`config.mk`:
```
export PLATFORM = ihp-sg13g2
export DESIGN_NAME = apb_master_q
export DESIGN_NICKNAME = d
export VERILOG_FILES = /design/src/rtl/apb_master_q.sv
export SDC_FILE = /design/constraint.sdc
export NUM_CORES = 1
export LEC_CHECK = 0
export BUFFER_PORTS_ARGS = -buffer_cell sg13g2_buf_4
export CAP_MARGIN = 10
export CORE_AREA = 20 20 140 143
export DETAILED_ROUTE_END_ITERATION = 12
export DIE_AREA = 0 0 160 163
export PLACE_DENSITY = 0.72
export SKIP_LAST_GASP = 1
export SLEW_MARGIN = 20
export SYNTH_ARGS = -nofsm -noshare
export SYNTH_HDL_FRONTEND = slang
export SYNTH_SLANG_ARGS = --single-unit
```
`constraint.sdc`:
```
create_clock -name pclk -period 1 [get_ports pclk]
set_input_delay 0.1 -clock pclk [delete_from_list [all_inputs] [get_ports pclk]]
set_output_delay 0.1 -clock pclk [all_outputs]
set_load 0.02 [all_outputs]
```
`src/rtl/apb_master_q.sv`:
```
// rtl/apb_master_q.sv - APB master bridge with a request queue, chaining, strobes and wait timeout
//
// Purpose:
//   Buffers read/write requests from a valid/ready port in a QDEPTH-entry FIFO. It then issues
//   them as APB transfers. A queued request that is ready when a transfer completes is chained
//   straight into SETUP with no IDLE gap. Each transfer produces a one-cycle response pulse
//   carrying read data, the slave error flag and a timeout flag.
//
// Ports:
//   pclk, presetn                   clock (rising edge), asynchronous active-low reset
//   req_valid/req_ready             request handshake; push on req_valid && req_ready
//   req_write/addr/wdata/strb       request contents
//   rsp_valid/rdata/err/timeout     completion pulse and its fields (no backpressure)
//   busy                            transfer in flight or requests still queued
//   psel/penable/pwrite/paddr/pwdata/pstrb   registered APB outputs
//   pready/prdata/pslverr           APB slave response
`timescale 1ns/1ps
module apb_master_q #(
    parameter int ADDR_W  = 8,
    parameter int DATA_W  = 8,
    parameter int QDEPTH  = 2,
    parameter int TIMEOUT = 16
) (
    input  logic                pclk,
    input  logic                presetn,
    input  logic                req_valid,
    output logic                req_ready,
    input  logic                req_write,
    input  logic [ADDR_W-1:0]   req_addr,
    input  logic [DATA_W-1:0]   req_wdata,
    input  logic [DATA_W/8-1:0] req_strb,
    output logic                rsp_valid,
    output logic [DATA_W-1:0]   rsp_rdata,
    output logic                rsp_err,
    output logic                rsp_timeout,
    output logic                busy,
    output logic                psel,
    output logic                penable,
    output logic                pwrite,
    output logic [ADDR_W-1:0]   paddr,
    output logic [DATA_W-1:0]   pwdata,
    output logic [DATA_W/8-1:0] pstrb,
    input  logic                pready,
    input  logic [DATA_W-1:0]   prdata,
    input  logic                pslverr
);

    localparam int STRB_W = DATA_W / 8;
    localparam int PTR_W  = (QDEPTH > 1) ? $clog2(QDEPTH) : 1;
    localparam int CNT_W  = $clog2(QDEPTH + 1);
    localparam int WAIT_W = (TIMEOUT > 0) ? $clog2(TIMEOUT + 1) : 1;

    localparam logic [CNT_W-1:0]  QDEPTH_C  = CNT_W'(QDEPTH);
    // Abort fires on the ACCESS cycle whose increment would bring the counter to TIMEOUT.
    localparam logic [WAIT_W-1:0] WAIT_LAST = WAIT_W'((TIMEOUT > 0) ? TIMEOUT - 1 : 0);

    typedef enum logic [1:0] {
        S_IDLE   = 2'd0,
        S_SETUP  = 2'd1,
        S_ACCESS = 2'd2
    } state_t;

    state_t r_state;
    state_t w_next_state;

    // Request queue storage
    logic [ADDR_W-1:0] r_q_addr  [QDEPTH];
    logic [DATA_W-1:0] r_q_wdata [QDEPTH];
    logic [STRB_W-1:0] r_q_strb  [QDEPTH];
    logic              r_q_write [QDEPTH];
    logic [PTR_W-1:0]  r_wr_ptr;
    logic [PTR_W-1:0]  r_rd_ptr;
    logic [CNT_W-1:0]  r_count;

    // Held low through reset so req_ready is 0 until the first edge after release
    logic r_rdy_en;

    logic [WAIT_W-1:0] r_wait;

    logic                r_psel;
    logic                r_penable;
    logic                r_pwrite;
    logic [ADDR_W-1:0]   r_paddr;
    logic [DATA_W-1:0]   r_pwdata;
    logic [STRB_W-1:0]   r_pstrb;
    logic                r_rsp_valid;
    logic [DATA_W-1:0]   r_rsp_rdata;
    logic                r_rsp_err;
    logic                r_rsp_timeout;

    logic w_empty;
    logic w_full;
    logic w_push;
    logic w_pop;
    logic w_done;
    logic w_abort;

    assign w_empty = (r_count == '0);
    assign w_full  = (r_count == QDEPTH_C);
    // No bypass: a full queue refuses even when a pop happens in the same cycle
    assign w_push  = req_valid && req_ready;
    assign w_done  = (r_state == S_ACCESS) && pready;
    assign w_abort = (TIMEOUT != 0) && (r_state == S_ACCESS) && !pready && (r_wait == WAIT_LAST);
    assign w_pop   = !w_empty && ((r_state == S_IDLE) || w_done);

    assign req_ready   = r_rdy_en && !w_full;
    assign busy        = (r_state != S_IDLE) || !w_empty;
    assign psel        = r_psel;
    assign penable     = r_penable;
    assign pwrite      = r_pwrite;
    assign paddr       = r_paddr;
    assign pwdata      = r_pwdata;
    assign pstrb       = r_pstrb;
    assign rsp_valid   = r_rsp_valid;
    assign rsp_rdata   = r_rsp_rdata;
    assign rsp_err     = r_rsp_err;
    assign rsp_timeout = r_rsp_timeout;

    // Queue storage is not reset; entries are only read once the count covers them
    always_ff @(posedge pclk) begin
        if (w_push) begin
            r_q_addr[r_wr_ptr]  <= req_addr;
            r_q_wdata[r_wr_ptr] <= req_wdata;
            r_q_strb[r_wr_ptr]  <= req_strb;
            r_q_write[r_wr_ptr] <= req_write;
        end
    end

    always_ff @(posedge pclk or negedge presetn) begin
        if (!presetn) begin
            r_wr_ptr <= '0;
            r_rd_ptr <= '0;
            r_count  <= '0;
            r_rdy_en <= 1'b0;
        end else begin
            r_rdy_en <= 1'b1;
            if (w_push) r_wr_ptr <= r_wr_ptr + 1'b1;
            if (w_pop)  r_rd_ptr <= r_rd_ptr + 1'b1;
            case ({w_push, w_pop})
                2'b10:   r_count <= r_count + 1'b1;
                2'b01:   r_count <= r_count - 1'b1;
                default: r_count <= r_count;
            endcase
        end
    end

    // FSM state register
    always_ff @(posedge pclk or negedge presetn) begin
        if (!presetn) r_state <= S_IDLE;
        else          r_state <= w_next_state;
    end

    // FSM next-state logic
    always_comb begin
        w_next_state = r_state;
        case (r_state)
            S_IDLE:   if (!w_empty) w_next_state = S_SETUP;
            S_SETUP:  w_next_state = S_ACCESS;
            S_ACCESS: begin
                if (pready)       w_next_state = w_empty ? S_IDLE : S_SETUP;
                else if (w_abort) w_next_state = S_IDLE;
            end
            default:  w_next_state = S_IDLE;
        endcase
    end

    // FSM registered outputs
    always_ff @(posedge pclk or negedge presetn) begin
        if (!presetn) begin
            r_psel        <= 1'b0;
            r_penable     <= 1'b0;
            r_pwrite      <= 1'b0;
            r_paddr       <= '0;
            r_pwdata      <= '0;
            r_pstrb       <= '0;
            r_wait        <= '0;
            r_rsp_valid   <= 1'b0;
            r_rsp_rdata   <= '0;
            r_rsp_err     <= 1'b0;
            r_rsp_timeout <= 1'b0;
        end else begin
            r_rsp_valid <= 1'b0;
            // Load the queue head into the APB address phase whenever it is popped
            if (w_pop) begin
                r_psel    <= 1'b1;
                r_penable <= 1'b0;
                r_paddr   <= r_q_addr[r_rd_ptr];
                r_pwrite  <= r_q_write[r_rd_ptr];
                r_pwdata  <= r_q_wdata[r_rd_ptr];
                r_pstrb   <= r_q_write[r_rd_ptr] ? r_q_strb[r_rd_ptr] : '0;
            end
            case (r_state)
                S_IDLE: begin
                    if (w_empty) begin
                        r_psel    <= 1'b0;
                        r_penable <= 1'b0;
                    end
                end
                S_SETUP: begin
                    r_penable <= 1'b1;
                    r_wait    <= '0;
                end
                S_ACCESS: begin
                    if (pready) begin
                        r_penable     <= 1'b0;
                        r_rsp_valid   <= 1'b1;
                        r_rsp_err     <= pslverr;
                        r_rsp_timeout <= 1'b0;
                        r_rsp_rdata   <= r_pwrite ? '0 : prdata;
                        if (w_empty) r_psel <= 1'b0;
                    end else if (w_abort) begin
                        r_psel        <= 1'b0;
                        r_penable     <= 1'b0;
                        r_rsp_valid   <= 1'b1;
                        r_rsp_err     <= 1'b1;
                        r_rsp_timeout <= 1'b1;
                        r_rsp_rdata   <= '0;
                    end else begin
                        r_wait <= r_wait + 1'b1;
                    end
                end
                default: begin
                    r_psel    <= 1'b0;
                    r_penable <= 1'b0;
                end
            endcase
        end
    end

endmodule

```
==> key figures <==
Finish
  • Non-Filler Instances: between 400 and 500
  • Share of layout cells above drive strength 1: 0.298
  • # nets final: about 480
  • Finished Core Util: 0.602
  • Most common cell after layout, fill and taps aside: dfrbpq_1
  • N_diodes: 0
  • Most frequent cells in the layout: 75 x dfrbpq_1, 65 x buf_4, 37 x mux2_1, 37 x tiehi, 29 x dlygate4sd3_1
  • Area growth syn-to-layout: 34.5%
  • Finished Cell Area: approximately 0.0084 mm^2

Critical path
  • Setup crit start kind: flop
  • Worst R2R Setup Slack: between 0.03 and 0.04 ns
  • Critical R2R Capture: r_wait[2]
  • Crit-path cells: nand3_1 -> buf_1 -> nor4_2 -> buf_1 -> a22oi_1
  • Critical path origin: r_wait[0]
  • Critical Path End: r_wait[2]
  • CP required: approximately 1.2 ns
  • Critical path peak fanout: 5
  • Delay of the slowest cell on the worst path: between 0.2 and 0.25 ns
  • Reg2reg start: r_wait[0]
  • Most used cell, CP: buf_1
  • R2R cell count: 5
  • Critical Path End Type: flop
  • Worst Setup Path Type: flop to flop
  • Slowest stage cell, crit path: dfrbpq_1
  • CP arrival: ~1.2 ns

Logic synthesis
  • Post-Syn Area: around 0.0063 mm^2
  • Synth unique cells: 28
  • Simple-gate share of the synthesized area: 0.113
  • Mux cell area share after synthesis: 0.107
  • Cell count after synthesis: between 200 and 300
  • Sequential fraction of the synthesis area: 0.617
  • Leading area contributor after synthesis: dfrbpq_1
  • Yosys Warn Count: 1
  • Top cell type's share of synthesized area: 0.617
  • Xor and xnor area share after synthesis: 0.00695
  • Largest family of logic cells by synthesized area: simple AND/OR/NAND/NOR gates
  • Synth area leaders: dfrbpq_1 62%, mux2_1 11%, a21oi_2 4.2%, a21oi_1 3.5%, nor2_1 2.9%
  • Syn_area_per_cell: ~23 um^2
  • Number of synthesized register bits: 79
  • Post-synthesis compound-gate area fraction: 0.110

Power and ir drop
  • Final Power: 12.5 mW
  • Worst VDD drop: roughly 20 mV
  • Sequential share of power: 0.548
  • Clock power share: 0.160
  • Net Sw Power: 3.02 mW
  • Pint: approximately 9.5 mW
  • Pwr Density: between 1000 and 1500 mW/mm^2
  • Switching Fraction: 0.242
  • Comb power frac: 0.292
  • Pleak: about 420 nW

Global routing
  • First-pass GRT wire length: ~16 mm
  • Total Routing Usage GR: 0.0555
  • Vias in the first global route: about 2.6k
  • Initial antenna violation count: 0
  • Total gr overflow: 0
  • Pin count of the biggest net entering global routing: 17

Floorplan
  • Die Height: ~160 um
  • Well Taps: 0
  • IO Pins: 64
  • Die Wd: approximately 160 um
  • Initial Util: 0.448
  • Floorplan core area: between 0.01 and 0.015 mm^2
  • Die footprint: roughly 0.026 mm^2
  • FP Rows: 31

Place
  • Hpwl dp: about 8 mm
  • Placement Cell Area: around 0.0074 mm^2
  • Cells after DPL: 391
  • Placer congestion estimate: about 0.51
  • Port bufs: 63

Drt
  • WL/cell: 23.5 um
  • Metal3 WL: about 4.6 mm
  • DRT iter0 DRCs: 53
  • DR WL Metal4: roughly 110 um
  • Drt first pass iters: 4
  • WL Metal2: between 5 and 6 mm
  • Overall routed net length: approximately 10 mm
  • Vias: 2,311
  • Drt drc: 0
  • Post-route ant nets: 0
  • Via-to-Cell Ratio: a little over 5

Timing
  • RSZ-0062 raised after global routing: yes
  • Clk_skew: ~0.0074 ns
  • Max_slew headroom: 0.909
  • Setup TNS Final: 0 ns
  • Max-fanout violation count: 1
  • Final hold vios: 0
  • Period utilisation layout: 0.965
  • Tmin final: roughly 0.97 ns
  • Final setup viols: 0
  • Actual slew at the worst max-slew pin: about 0.23 ns
  • Peak Freq: between 1000 and 1500 MHz
  • Slew Viols, Final: 0

Clock network
  • Root Driver: buf_4
  • CTS tree: done
  • Clock tree buffer depth: 2
  • Num CTS Buffers: 17
  • H-tree Lvls: 4
  • Worst-Skew Late Latency: between 0.3 and 0.4 ns
  • Clk pin slew, worst setup/hold paths: roughly 0.030 ns
  • Sink Count: 79

Status
  • Failing checks: max-fanout violations
  • Outcome: finished with violations

Min path
  • Worst hold start: req_valid
  • Hold Crit Class: primary input to flop

Flow run
  • Max cap viols: 0
[what timing repair did]
| action | 4_1_cts | 5_1_grt |
|---|---|---|
| hold buffers | 29 | 0 |
| pin swaps | 1 | 5 |
| endpoints found under the hold margin | 50 | 0 |
| setup buffers | 1 | 9 |
| endpoints found under the setup margin | 2 | 10 |
| gates resized for setup | 2 | 8 |
[layout make-up]
cell class                 instances  area, um^2
fill                             688        5580
sequential                        79        3880
multi-input combinational        178        2110
timing repair buffer             130        1740
clock buffer                      17         392
tie                               37         269
inverter                           5        30.8
clock inverter                     1        5.44
[Yosys cell counts]
library cell,instances
dfrbpq_1,79
mux2_1,37
nor2_1,25
a21oi_1,24
nor2b_1,20
a21oi_2,18
a21o_1,10
and2_1,10
buf_8,7
inv_1,5
o21ai_1,5
buf_1,4
nand2_1,4
nand3_1,4
nor2_2,4
nor2b_2,3
xor2_1,3
a22oi_1,2
nand2_2,2
nor3_2,2
a221oi_1,1
buf_16,1
buf_4,1
nand2b_1,1
nand3b_1,1
nor3_1,1
nor4_2,1
tiehi,1
[metal layers]
layer	vias up	GRT usage	part of all wire
Metal1	1314	-	-
Metal2	977	0.136	0.55
Metal3	20	0.0915	0.44
Metal4	0	0	0.010
Metal5	-	0	0
[per-stage QoR]
step | hold WS (ns) | setup slack, ns
final | 0.0426 | 0.0350
after global placement | 0.266 | 0.0632
after floorplan | 0.172 | 0.122
after CTS | 0.0303 | -0.0175
after detailed placement | 0.279 | 0.00659
after global routing | 0.0418 | -0.0272
[power groups by stage]
stage               registers (mW)  clock network (mW)  logic [mW]
detailed placement            6.88                   0        3.51
global placement              6.84                   0        3.41
global route                  6.96                2.15        3.98
floorplan                     6.98                   0        2.21
CTS                           6.85                2.04        3.58
finish                        6.84                1.99        3.65
[worst min path at each step]
stage                        to  cells after the start
global route           r_wr_ptr                      4
floorplan           rsp_timeout                      1
detailed placement    r_wait[4]                      2
finish                 r_wr_ptr                      4
global placement      r_wait[4]                      2
CTS                    r_wr_ptr                      4
[sequential cells by signal (all words and copies together), names as in the netlist, 5 cells and up]
signal / flops
paddr: 8
pwdata: 8
r_q_addr: 16
r_q_wdata: 16
r_wait: 5
rsp_rdata: 8
[critical path, delay by kind of cell (launching register included)]
family / cells / cell delay [ns]
compound gates: 1 / 0.07
buf+inv: 2 / 0.23
flops: 1 / 0.23
simple gates: 2 / 0.31
[kinds of logic (layout without fill, tap and decap cells)]
group	count (synthesis)	count (layout)
flops	79	79
other cells	1	37
simple gates	78	78
mux	37	37
xor+xnor	3	3
compound gates	60	60
buf+inv	18	153
(Power assumes the default switching activity.)
